===== src/rtl/data_mem_arbiter_pkg.sv =====
// Shared definitions for the data memory arbiter.
//   port_id_e         : identifies which requester owns a request/response
//   READ_LATENCY_MAX  : largest supported memory read latency
//   read_latency_ok() : parameter range check used at elaboration
package data_mem_arbiter_pkg;

    typedef enum logic {
        PORT_CORE   = 1'b0,
        PORT_LOADER = 1'b1
    } port_id_e;

    localparam int READ_LATENCY_MAX = 4;

    function automatic bit read_latency_ok(input int lat);
        return (lat >= 0) && (lat <= READ_LATENCY_MAX);
    endfunction

endpackage


===== src/rtl/data_mem_arbiter_rd_return_tracker.sv =====
// Read return tracker: remembers which port issued each granted read and
// routes mem_rdata back to that port when the memory presents it.
// Ports:
//   clock, reset        : clock and asynchronous active-low reset
//   issue_vld, issue_id : a read was granted this cycle, and to which port
//   mem_rdata           : read data from memory
//   rvalid0/1, rdata0/1 : per-port read response (rdata is 0 when not valid)
module data_mem_arbiter_rd_return_tracker
    import data_mem_arbiter_pkg::*;
#(
    parameter int DATA_W  = 64,
    parameter int LATENCY = 1
) (
    input  logic              clock,
    input  logic              reset,
    input  logic              issue_vld,
    input  logic              issue_id,
    input  logic [DATA_W-1:0] mem_rdata,
    output logic              rvalid0,
    output logic              rvalid1,
    output logic [DATA_W-1:0] rdata0,
    output logic [DATA_W-1:0] rdata1
);

    logic ret_vld;
    logic ret_id;

    if (LATENCY == 0) begin : g_comb
        // Zero-latency memory: the response belongs to the read granted now.
        assign ret_vld = issue_vld;
        assign ret_id  = issue_id;
    end else begin : g_pipe
        // Bit 0 holds the read granted last cycle; bit LATENCY-1 is the one
        // whose data the memory is presenting this cycle.
        logic [LATENCY-1:0] vld_q, vld_d;
        logic [LATENCY-1:0] id_q, id_d;

        always_comb begin
            vld_d = LATENCY'({vld_q, issue_vld});
            id_d  = LATENCY'({id_q, issue_id});
        end

        always_ff @(posedge clock or negedge reset) begin
            if (!reset) begin
                vld_q <= '0;
                id_q  <= '0;
            end else begin
                vld_q <= vld_d;
                id_q  <= id_d;
            end
        end

        assign ret_vld = vld_q[LATENCY-1];
        assign ret_id  = id_q[LATENCY-1];
    end

    always_comb begin
        rvalid0 = ret_vld && (ret_id == PORT_CORE);
        rvalid1 = ret_vld && (ret_id == PORT_LOADER);
        rdata0  = rvalid0 ? mem_rdata : '0;
        rdata1  = rvalid1 ? mem_rdata : '0;
    end

endmodule


===== src/rtl/data_mem_arbiter.sv =====
// Data memory arbiter: shares one data memory between the core load/store
// port (port 0) and the loader/debug port (port 1).
// Ports:
//   clock, reset                 : clock and asynchronous active-low reset
//   req/we/addr/wdata 0 and 1    : per-port request
//   gnt0/gnt1                    : request accepted this cycle
//   rvalid/rdata 0 and 1         : per-port read response
//   mem_addr/mem_wdata/mem_write/mem_read : command to memory (0 when idle)
//   mem_rdata                    : read data from memory
//
// Handshake: a requester raises req and holds req/we/addr/wdata stable until
// it sees gnt high; the transfer happens on the rising edge where req and gnt
// are both high. Dropping req before a grant is allowed and has no effect.
module data_mem_arbiter
    import data_mem_arbiter_pkg::*;
#(
    parameter int ADDR_W       = 64,
    parameter int DATA_W       = 64,
    parameter int READ_LATENCY = 1,
    parameter int FIXED_PRIO   = 1,
    parameter int STARVE_LIMIT = 8
) (
    input  logic              clock,
    input  logic              reset,
    input  logic              req0,
    input  logic              req1,
    input  logic              we0,
    input  logic              we1,
    input  logic [ADDR_W-1:0] addr0,
    input  logic [ADDR_W-1:0] addr1,
    input  logic [DATA_W-1:0] wdata0,
    input  logic [DATA_W-1:0] wdata1,
    output logic              gnt0,
    output logic              gnt1,
    output logic              rvalid0,
    output logic              rvalid1,
    output logic [DATA_W-1:0] rdata0,
    output logic [DATA_W-1:0] rdata1,
    output logic [ADDR_W-1:0] mem_addr,
    output logic [DATA_W-1:0] mem_wdata,
    output logic              mem_write,
    output logic              mem_read,
    input  logic [DATA_W-1:0] mem_rdata
);

    if (!read_latency_ok(READ_LATENCY)) begin : g_bad_latency
        $error("data_mem_arbiter: READ_LATENCY must be within 0..4");
    end

    localparam int CNT_W = $clog2(STARVE_LIMIT + 1);
    localparam logic [CNT_W-1:0] STARVE_MAX = CNT_W'(STARVE_LIMIT);

    // rr_q names the port that wins the next tie (the one not granted last).
    port_id_e         rr_q, rr_d;
    logic [CNT_W-1:0] starve_q, starve_d;

    logic     win_vld;
    port_id_e win_id;
    logic     win_we;

    always_comb begin
        win_vld   = 1'b0;
        win_id    = PORT_CORE;
        gnt0      = 1'b0;
        gnt1      = 1'b0;
        win_we    = 1'b0;
        mem_addr  = '0;
        mem_wdata = '0;
        mem_write = 1'b0;
        mem_read  = 1'b0;
        rr_d      = rr_q;
        starve_d  = starve_q;

        // No grants while reset is asserted, even if requests are held high.
        if (reset) begin
            if (FIXED_PRIO != 0) begin
                // Port 1 wins when alone or once it has lost STARVE_LIMIT
                // consecutive cycles in a row.
                if (req1 && (!req0 || (starve_q == STARVE_MAX))) begin
                    win_vld = 1'b1;
                    win_id  = PORT_LOADER;
                end else if (req0) begin
                    win_vld = 1'b1;
                    win_id  = PORT_CORE;
                end
            end else begin
                if (req0 && req1) begin
                    win_vld = 1'b1;
                    win_id  = rr_q;
                end else if (req0) begin
                    win_vld = 1'b1;
                    win_id  = PORT_CORE;
                end else if (req1) begin
                    win_vld = 1'b1;
                    win_id  = PORT_LOADER;
                end
            end
        end

        gnt0 = win_vld && (win_id == PORT_CORE);
        gnt1 = win_vld && (win_id == PORT_LOADER);

        if (gnt0) begin
            win_we    = we0;
            mem_addr  = addr0;
            mem_wdata = wdata0;
        end else if (gnt1) begin
            win_we    = we1;
            mem_addr  = addr1;
            mem_wdata = wdata1;
        end
        mem_write = win_vld && win_we;
        mem_read  = win_vld && !win_we;

        if (win_vld) begin
            rr_d = (win_id == PORT_CORE) ? PORT_LOADER : PORT_CORE;
        end

        if (!req1 || gnt1) begin
            starve_d = '0;
        end else if (starve_q != STARVE_MAX) begin
            starve_d = starve_q + CNT_W'(1);
        end
    end

    always_ff @(posedge clock or negedge reset) begin
        if (!reset) begin
            rr_q     <= PORT_CORE;
            starve_q <= '0;
        end else begin
            rr_q     <= rr_d;
            starve_q <= starve_d;
        end
    end

    data_mem_arbiter_rd_return_tracker #(
        .DATA_W  (DATA_W),
        .LATENCY (READ_LATENCY)
    ) u_rd_return_tracker (
        .clock     (clock),
        .reset     (reset),
        .issue_vld (mem_read),
        .issue_id  (win_id),
        .mem_rdata (mem_rdata),
        .rvalid0   (rvalid0),
        .rvalid1   (rvalid1),
        .rdata0    (rdata0),
        .rdata1    (rdata1)
    );

endmodule

===== config.mk =====
export PLATFORM = ihp-sg13g2
export DESIGN_NAME = data_mem_arbiter
export DESIGN_NICKNAME = d
export VERILOG_FILES = /design/src/rtl/data_mem_arbiter_pkg.sv /design/src/rtl/data_mem_arbiter_rd_return_tracker.sv /design/src/rtl/data_mem_arbiter.sv
export SDC_FILE = /design/constraint.sdc
export NUM_CORES = 1
export LEC_CHECK = 0
export ABC_AREA = 0
export BUFFER_PORTS_ARGS = -buffer_cell sg13g2_buf_2
export CAP_MARGIN = 20
export CORE_AREA = 18 18 182 185
export CTS_CLUSTER_SIZE = 8
export DETAILED_ROUTE_END_ITERATION = 16
export DIE_AREA = 0 0 200 203
export GPL_ROUTABILITY_DRIVEN = 0
export MAX_ROUTING_LAYER = Metal4
export PLACE_DENSITY = 0.66
export RECOVER_POWER = 25
export SLEW_MARGIN = 20
export SYNTH_ARGS = -nofsm -noshare
export SYNTH_HDL_FRONTEND = slang
export SYNTH_HIERARCHICAL = 1
export SYNTH_SLANG_ARGS = --single-unit

===== constraint.sdc =====
create_clock -name clock -period 3 [get_ports clock]
set_clock_uncertainty 0.15 [all_clocks]
set_input_delay 0.15 -clock clock [delete_from_list [all_inputs] [get_ports clock]]
set_output_delay 0.15 -clock clock [all_outputs]
set_load 0.05 [all_outputs]

# After elaboration in Yosys (flattened, before gate mapping)
# Index checks and enable logic that the tools add are counted.
[totals] romBits=0 regBits=6 latchBits=0 memories=0 mem_bits_rw=0
[classes] shift=0 bitwise=2 div_mod_pow=0 n_addsub=1 eq_ne=2 mux=15 multipliers=0 reduce_logical=13 order_cmp=0
[op_table] op="$mux 64" count=6
[op_table] op="$mux 4" count=2
[op_table] op="$logic_and 1x1->1" count=7
[op_table] op="$mux 1" count=7
[op_table] op="$add 4x1->4 const B" count=1
[op_table] op="$eq 4x4->1 const B" count=1
[op_table] op="$ne 4x4->1 const B" count=1
[op_table] op="$logic_not 1->1" count=3
[op_table] op="$logic_or 1x1->1" count=2
[op_table] op="$not 1->1" count=2
[op_table] op="$reduce_bool 2->1" count=1

# Depth between registers and ports, before layout
# Gate-level depths: netlist of the first run.
[logic_depth] depth_word=10 ltp_mapped=8 mapped_depth_nobuf=4

# Hierarchy
# Netlist of the first run, hierarchy kept.
[modules_own_cells] mod="data_mem_arbiter" cells_each=493 area_each_um2=5142.0 n_inst=1
[modules_own_cells] mod="data_mem_arbiter_rd_return_tracker" cells_each=222 area_each_um2=2280.7 n_inst=1

# Worst setup path before layout of the first run
# OpenSTA, ideal clock, no wires.
[synth_path] path_type="register to register" startpoint="register starve_q[2]" endpoint="register u_rd_return_tracker.g_pipe.vld_q" path_buffers=2 slack_ps=1549 required_ps=2570 setup_time_ps=280 arrival_time_ps=1022 path_stages_with_launch=7 cell_sequence="dfrbpq_1 nand2b_1 nor4_1 nand2b_1 buf_2 buf_2 o21ai_1"
[synth_via] elab_chain_cells=10
[synth_rtl] item="start, declared" line_no="data_mem_arbiter.sv:55" source="logic [CNT_W-1:0] starve_q, starve_d;"
[synth_rtl] item="start signal, assigned" line_no="data_mem_arbiter.sv:132" source="starve_q <= starve_d;"
[synth_rtl] item="$eq 4x4->1 *" line_no="data_mem_arbiter.sv:79" source="if (req1 && (!req0 || (starve_q == STARVE_MAX))) begin"
[synth_rtl] item="$logic_or 1x1->1 *" line_no="data_mem_arbiter.sv:79"
[synth_rtl] item="$logic_and 1x1->1 *" line_no="data_mem_arbiter.sv:79"
[synth_rtl] item="$mux 1" line_no="data_mem_arbiter.sv:79"
[synth_rtl] item="$mux 1" line_no="data_mem_arbiter.sv:75" source="if (reset) begin"
[synth_rtl] item="$logic_and 1x1->1 / $not 1->1 (equally long branches)"
[synth_rtl] item="$mux 1 / $logic_and 1x1->1 (equally long branches)" line_no="data_mem_arbiter.sv:107, data_mem_arbiter.sv:100"
[synth_rtl] item="$mux 1" line_no="data_mem_arbiter.sv:103" source="if (gnt0) begin"
[synth_rtl] item="$logic_not 1->1" line_no="data_mem_arbiter.sv:113" source="mem_read = win_vld && !win_we;"
[synth_rtl] item="$logic_and 1x1->1 *" line_no="data_mem_arbiter.sv:113"
[synth_rtl] item="net mem_read" line_no="data_mem_arbiter.sv:42" source="output logic mem_read,"
[synth_rtl] item="end signal, assigned" line_no="data_mem_arbiter_rd_return_tracker.sv:48" source="vld_q <= vld_d;"
[synth_rtl] item="end, declared" line_no="data_mem_arbiter_rd_return_tracker.sv:35" source="logic [LATENCY-1:0] vld_q, vld_d;"
# The timed path passes the listed nets; every way through them passes the cells marked *.
# A chain may end at the register's enable or synchronous reset.

# Final worst setup path of the first run
[layout_path] startpoint="input port req1" endpoint="output port mem_addr[50]"
[layout_via] elab_chain_cells=6
[layout_rtl] item="start, declared" line_no="data_mem_arbiter.sv:26" source="input logic req1,"
[layout_rtl] item="$logic_and 1x1->1 *" line_no="data_mem_arbiter.sv:79"
[layout_rtl] item="$mux 1" line_no="data_mem_arbiter.sv:79"
[layout_rtl] item="$mux 1" line_no="data_mem_arbiter.sv:75"
[layout_rtl] item="$logic_and 1x1->1 / $not 1->1 (equally long branches)"
[layout_rtl] item="$mux 64 / $logic_and 1x1->1 (equally long branches)" line_no="data_mem_arbiter.sv:107, data_mem_arbiter.sv:100"
[layout_rtl] item="$mux 64 *" line_no="data_mem_arbiter.sv:103"
[layout_rtl] item="end, declared" line_no="data_mem_arbiter.sv:39" source="output logic [ADDR_W-1:0] mem_addr,"
# Every way passes the cells marked *; elsewhere a longest branch is shown, timed or not.

==> qor.txt, run 1 <==
number of gates resized after CTS: 0
number of buffer cells added on primary ports: 587
parity-gate share of the synthesized area counting xor and xnor cells: 0.587%
setup fix buffers added after clock tree synthesis: 0
Vias per Instance: 5.48
number of hold violations in the final report: 0
count of cells along the worst register-to-register path: 7
number of antenna violations at the first check in global routing: 0
worst r2r src: starve_q[2]
starting density of the core: 27.9%
Hold Crit Depth: 3
total power: 0.950 mW
final instance count without filler cells: 1353
Max Buffers Root-to-Sink: 2
area share of and/or/nand/nor cells after synthesis: 57.1%
number of diodes: 0
global-route wire length before repair: 54500 um
H-tree lvl count: 1
Clk Latency, worst-skew pair: 0.12 ns
post-layout minimum cycle time: 2.13 ns
maximum number of pins on one net before global-route repair: 9
leakage power of the design: 957 nW
nets: 1681
max-slew violation total from the final report: 0
Final setup violation count: 0
power density of the placed cells: 78.0 mW/mm^2
dominant synthesized flop cell: dfrbpq_1
part of the cycle the worst path needs: 70.9%
setup slack on the worst flop-to-flop path: 1.45 ns
Crit. End Element: primary output
Hold Crit Class: primary input to flop
maximum vdd ir drop: 0.00153 V
Routed WL per cell: 28.9 um
maximum fanout encountered on the critical timing path: 8
Syn Inst Count: 715
Worst Max-Slew Pin Slew: 0.273 ns
pins over their fanout limit: 0
detailed-route via count: 7408
Initial DRC Count: 402
worst hold endpoint: u_rd_return_tracker/g_pipe.vld_q
Worst Setup Path Type: primary input to primary output
final antenna-violating net count: 0
HPWL Detailed: 35300 um
CTS Root Cell: buf_8
Row Count: 43
Total GRT Usage: 16.2%
I/O Pins: 588
multiplexer fraction of the synthesized cell area: 0%
largest area contributor in the netlist: nand4_1
netlist area before placement: 0.00742 sq mm
outcome: finished, final reports clean
DR DRC count: 0
timing-limited maximum frequency: 0.470 GHz
fraction of post-synthesis cell area in the top cell type by area: 19.1%
top-count cell post-synth: nand2_1
total nets after synthesis: 1041
overall routed net length: 39100 um
Placed Instances: 1350
fraction of final layout cells with drive strength greater than 1: 39.5%
hold-fix buffer count after cts: 0
area of the die: 0.0406 sq mm
Yosys cell types: 21
total of warnings raised by yosys: 4
Die Y-Extent: 203 um
biggest area contributors in the synthesized netlist: nand4_1 19%, nand2_1 19%, o21ai_1 16%, and3_1 11%, nor2_1 6.4%
max_slew headroom: 89.1%
router iterations before antenna repair: 4
relative area change from synthesis to final layout: 64.2%
Compound-Gate Fraction of Synth Area: 16.1%
number of well taps: 0
most instantiated cells after synthesis: 193 x nand2_1, 132 x o21ai_1, 130 x nand4_1, 65 x and3_1, 65 x nor2_1
Post-Syn Area per Cell: 10.4 sq um
number of register bits inferred by synthesis: 6
Setup Total Neg Slack: 0 ns
area of the placeable core: 0.0266 sq mm
startpoint class of the critical path: primary input
clock-pin slew on the worst setup and hold paths: 0.02 ns
sequential cell area fraction in the yosys report: 3.96%
sinks on the clock net: 6
arrival time at the worst endpoint: 1.83 ns
Worst Min Path Start: we0
unrepaired setup endpoints after global routing: no
vias in the first global route: 7435
Max-Cap Viols: 0
main combinational cell family by area after synthesis: simple AND/OR/NAND/NOR gates
TritonCTS clock tree: built
terminus of the critical flop-to-flop path: u_rd_return_tracker/g_pipe.vld_q
multi-input combinational cell area: 0.00548 sq mm
Die Width: 200 um
CTS Buf Count: 3
final-layout fill cell count: 1811
sum of overflow across all layers after global routing: 0
critical path required time: 2.70 ns
sequential cell area: 294 sq um
==> state kept, by name (all words and copies together), names as in the netlist <==
name	flops
u_rd_return_tracker/g_pipe.vld_q	1
starve_q	4
u_rd_return_tracker/g_pipe.id_q	1
==> cell families (layout without fill, tap and decap cells) <==
group,after synthesis,in the layout
flip-flops,6,6
AND/OR/NAND/NOR,466,466
buffers and inverters,108,746
AO/OA/AOI/OAI,132,132
XOR/XNOR,3,3
==> layout make-up <==
type,instances,share of cell area (%)
clock buffers,3,0.581
inverters,3,0.134
multi-input cells,601,44.9
flip-flops and latches,6,2.41
repair buffers,740,52.0
==> how the worst max path moves through the flow <==
stage	startpoint	end	slack, ns	cells past startpoint
after floorplan	starve_q[2]	u_rd_return_tracker/g_pipe.vld_q	1.55	6
after global placement	req1	mem_addr[50]	0.99	11
after detailed placement	req1	mem_addr[50]	0.92	11
after CTS	starve_q[0]	mem_addr[50]	0.85	8
after global routing	starve_q[1]	mem_addr[50]	0.72	8
final	req1	mem_addr[50]	0.87	11
==> report_power, final <==
part	total (mW)	switching, mW	internal [mW]
clock network	0.103	0.0287	0.0734
registers	0.116	0.00317	0.113
logic	0.732	0.481	0.250
==> metrics by stage <==
step / instance area (sq um) / setup slack (ns) / hold slack, ns / utilization [%]
6_report: 12200 / 0.872 / 0.139 / 45.8
5_1_grt: 12200 / 0.722 / 0.151 / 45.8
4_1_cts: 12300 / 0.854 / 0.122 / 46.2
3_5_place_dp: 12200 / 0.921 / 0.182 / 46.0
3_3_place_gp: 12200 / 0.991 / 0.172 / 46.0
2_1_floorplan: 7420 / 1.55 / 0.0970 / -
==> critical path, cell delays in order <==
cell,delay [ns]
buf_2,0.06
buf_1,0.15
buf_1,0.16
buf_1,0.18
buf_1,0.18
buf_1,0.16
buf_1,0.18
buf_1,0.20
nand4_1,0.12
o21ai_1,0.10
buf_2,0.19
==> layout by cell type, fill, tap and decap left out, types with 3 or more instances in the layout <==
master / instances
and2_1: 4
and3_1: 65
buf_1: 210
buf_2: 530
buf_8: 3
dfrbpq_1: 6
inv_1: 3
nand2_1: 193
nand2b_1: 3
nand4_1: 130
nor2_1: 65
o21ai_1: 132
xnor2_1: 3
==> routing by layer <==
metal   share of wire [%]  GRT usage, %  routed length (um)  vias up
Metal1                  -             -                   -     3795
Metal3                 49          20.7               19200      228
Metal2                 47          26.2               18200     3385
Metal5                  0             -                   0        -
Metal4                4.4         0.617                1740        0
No activity file was read; power rests on OpenSTA's default activity.
==> run 2, diff against run 1 <==
--- a/config.mk
+++ b/config.mk
@@ -8,13 +8,12 @@
 export ABC_AREA = 0
 export BUFFER_PORTS_ARGS = -buffer_cell sg13g2_buf_2
 export CAP_MARGIN = 20
-export CORE_AREA = 18 18 182 185
+export CORE_AREA = 18 18 184 187
 export CTS_CLUSTER_SIZE = 8
 export DETAILED_ROUTE_END_ITERATION = 16
-export DIE_AREA = 0 0 200 203
+export DIE_AREA = 0 0 202 205
 export GPL_ROUTABILITY_DRIVEN = 0
 export MAX_ROUTING_LAYER = Metal4
-export PLACE_DENSITY = 0.66
 export RECOVER_POWER = 25
 export SLEW_MARGIN = 20
 export SYNTH_ARGS = -nofsm -noshare
==> constraint.sdc (replaced) <==
create_clock -name clock -period 2.2 [get_ports clock]
set_clock_uncertainty 0.15 [all_clocks]
set_input_delay 0.11 -clock clock [delete_from_list [all_inputs] [get_ports clock]]
set_output_delay 0.11 -clock clock [all_outputs]
set_load 0.05 [all_outputs]
==> run 2 against run 1 <==
Critical path depth fell by 3. Routed wire length fell by 0.75%. Die area rose by 2.0%. Core utilization fell by 1.4 points. Total power rose by 36%. Combinational power rose by 36%. Global-route usage rose by 0.051 points. Critical endpoint is now mem_addr[1]. Largest power group unchanged.
==> qor.txt, run 2 (synthesis gave the netlist of run 1 again) <==
Max-Cap Viols: 0 (unchanged)
Vias per Instance: 5.48 (about the same)
number of diodes: 0 (unchanged)
Final setup violation count: 0 (unchanged)
starting density of the core: 26.9% (-0.95 points)
clock-pin slew on the worst setup and hold paths: 0.02 ns (about the same)
Max Buffers Root-to-Sink: 2 (unchanged)
area of the die: 0.0414 sq mm (+2.0%)
Largest register FFs: 4 (unchanged)
H-tree lvl count: 1 (unchanged)
Die Width: 202 um (+1.0%)
maximum fanout encountered on the critical timing path: 8 (unchanged)
sum of routed wire segments on Metal2: 18500 um (+1.5%)
Row Count: 44 (+2.3%)
Most flops, register: starve_q
leakage power of the design: 1000 nW (+4.6%)
number of gates resized after CTS: 0 (unchanged)
HPWL Detailed: 35100 um (-0.52%)
Worst Setup Path Type: flop to primary output
fraction of final layout cells with drive strength greater than 1: 39.4% (-0.12 points)
number of buffer cells added on primary ports: 587 (unchanged)
vias in the first global route: 7330 (-1.4%)
setup fix buffers added after clock tree synthesis: 0 (unchanged)
arrival time at the worst endpoint: 1.57 ns (-0.26 ns)
nets: 1685 (+0.24%)
startpoint class of the critical path: flop
max_slew headroom: 89.7% (+0.56 points)
power density of the placed cells: 105 mW/mm^2 (+35%)
maximum number of pins on one net before global-route repair: 9 (unchanged)
number of antenna violations at the first check in global routing: 0 (unchanged)
detailed-route via count: 7434 (+0.35%)
max-slew violation total from the final report: 0 (unchanged)
Total GRT Usage: 16.2% (+0.051 points)
global-route wire length before repair: 54800 um (+0.55%)
sequential cell area: 294 sq um (unchanged)
number of hold violations in the final report: 0 (unchanged)
number of well taps: 0 (unchanged)
outcome: finished, final reports clean
relative area change from synthesis to final layout: 64.8%
WL Metal4: 1490 um (-14%)
critical path required time: 1.94 ns (-0.76 ns)
final instance count without filler cells: 1357 (+0.30%)
DR DRC count: 0 (unchanged)
most frequent standard cell in the layout excluding fill and tap cells: buf_2
Final Util: 44.4% (-1.4 points)
sum of overflow across all layers after global routing: 0 (unchanged)
Setup Total Neg Slack: 0 ns (unchanged)
multi-input combinational cell area: 0.00548 sq mm (unchanged)
timing-limited maximum frequency: 0.547 GHz
Crit. End Element: primary output
CTS Root Cell: buf_8
I/O Pins: 588 (unchanged)
largest registers ranked by flip-flop count: starve_q x4, u_rd_return_tracker/g_pipe.id_q x1, u_rd_return_tracker/g_pipe.vld_q x1
post-layout minimum cycle time: 1.83 ns
maximum vdd ir drop: 0.00371 V (+140%)
dpl ws: 0.502 ns (-0.420 ns)
final-layout fill cell count: 1937 (+7.0%)
router iterations before antenna repair: 4 (unchanged)
overall routed net length: 38800 um (-0.75%)
leading cell types in the layout, fill and taps excluded: 529 x buf_2, 214 x buf_1, 193 x nand2_1
Placed Instances: 1354 (+0.30%)
area of the placeable core: 0.0275 sq mm (+3.5%)
CTS Buf Count: 3 (unchanged)
Initial DRC Count: 373 (-7.2%)
sinks on the clock net: 6 (unchanged)
Hold Crit Class: primary input to flop
part of the cycle the worst path needs: 83.1%
post-detailed-placement cell area: 0.0123 sq mm (+0.46%)
TritonCTS clock tree: built
unrepaired setup endpoints after global routing: no
hold-fix buffer count after cts: 0 (unchanged)
final design area excluding fillers: 0.0122 sq mm (+0.36%)
final antenna-violating net count: 0 (unchanged)
Routed Metal3 length: 18800 um (-1.7%)
final worst-path setup slack: 0.371 ns (-0.501 ns)
Routed WL per cell: 28.6 um (-1.0%)
Worst Max-Slew Pin Slew: 0.259 ns (-0.0140 ns)
Clk Latency, worst-skew pair: 0.12 ns (about the same)
Die Y-Extent: 205 um (+0.99%)
pins over their fanout limit: 0 (unchanged)
## run 2: cell types whose count changed in the layout (fill, tap and decap cells not counted), sizes merged
cell	before	now
buf	743	747
## run 2: cell type report
| cell class | instances | area share (%) |
|---|---|---|
| Inverter | 3 | 0.133 |
| Sequential cell | 6 | 2.40 |
| Multi-Input combinational cell | 601 | 44.8 |
| Clock buffer | 3 | 0.578 |
| Timing Repair Buffer | 744 | 52.1 |
## run 2: layer usage
layer | track usage (%) | up-vias | part of all wire, %
Metal1 | - | 3798 | -
Metal2 | 27.2 | 3447 | 48
Metal3 | 20.2 | 189 | 49
Metal4 | 0 | 0 | 3.8
Metal5 | - | - | 0
## run 2: worst paths after layout
kind | from | endpoint | slack, ns | cells past startpoint
max | starve_q[0] | mem_addr[1] | 0.37 | 8
min | we0 | u_rd_return_tracker/g_pipe.vld_q | 0.09 | 3
max reg2reg | starve_q[2] | u_rd_return_tracker/g_pipe.vld_q | 0.93 | 5
min reg2reg | starve_q[0] | starve_q[0] | 0.19 | 1
max in group asynchronous | reset | starve_q[2] | 1.36 | 3
min in group asynchronous | reset | u_rd_return_tracker/g_pipe.vld_q | 0.31 | 2
## run 2: power breakdown
group	total [mW]	internal, mW	switching (mW)
logic	0.997	0.343	0.654
registers	0.158	0.154	0.00463
clock network	0.135	0.0999	0.0340
## run 2: through the flow
stage,power [mW],hold slack [ns]
after floorplan,0.804,0.0570
after global placement,1.15,0.169
after detailed placement,1.16,0.181
after CTS,1.30,0.107
after global routing,1.37,0.125
final,1.29,0.0939
## run 2: worst max-delay path, cell delays in order, from the launching register on
cell      delay [ns]
dfrbpq_1        0.22
or2_1           0.13
o21ai_1         0.20
buf_8           0.15
buf_1           0.16
buf_1           0.20
nand4_1         0.16
o21ai_1         0.06
buf_2           0.17
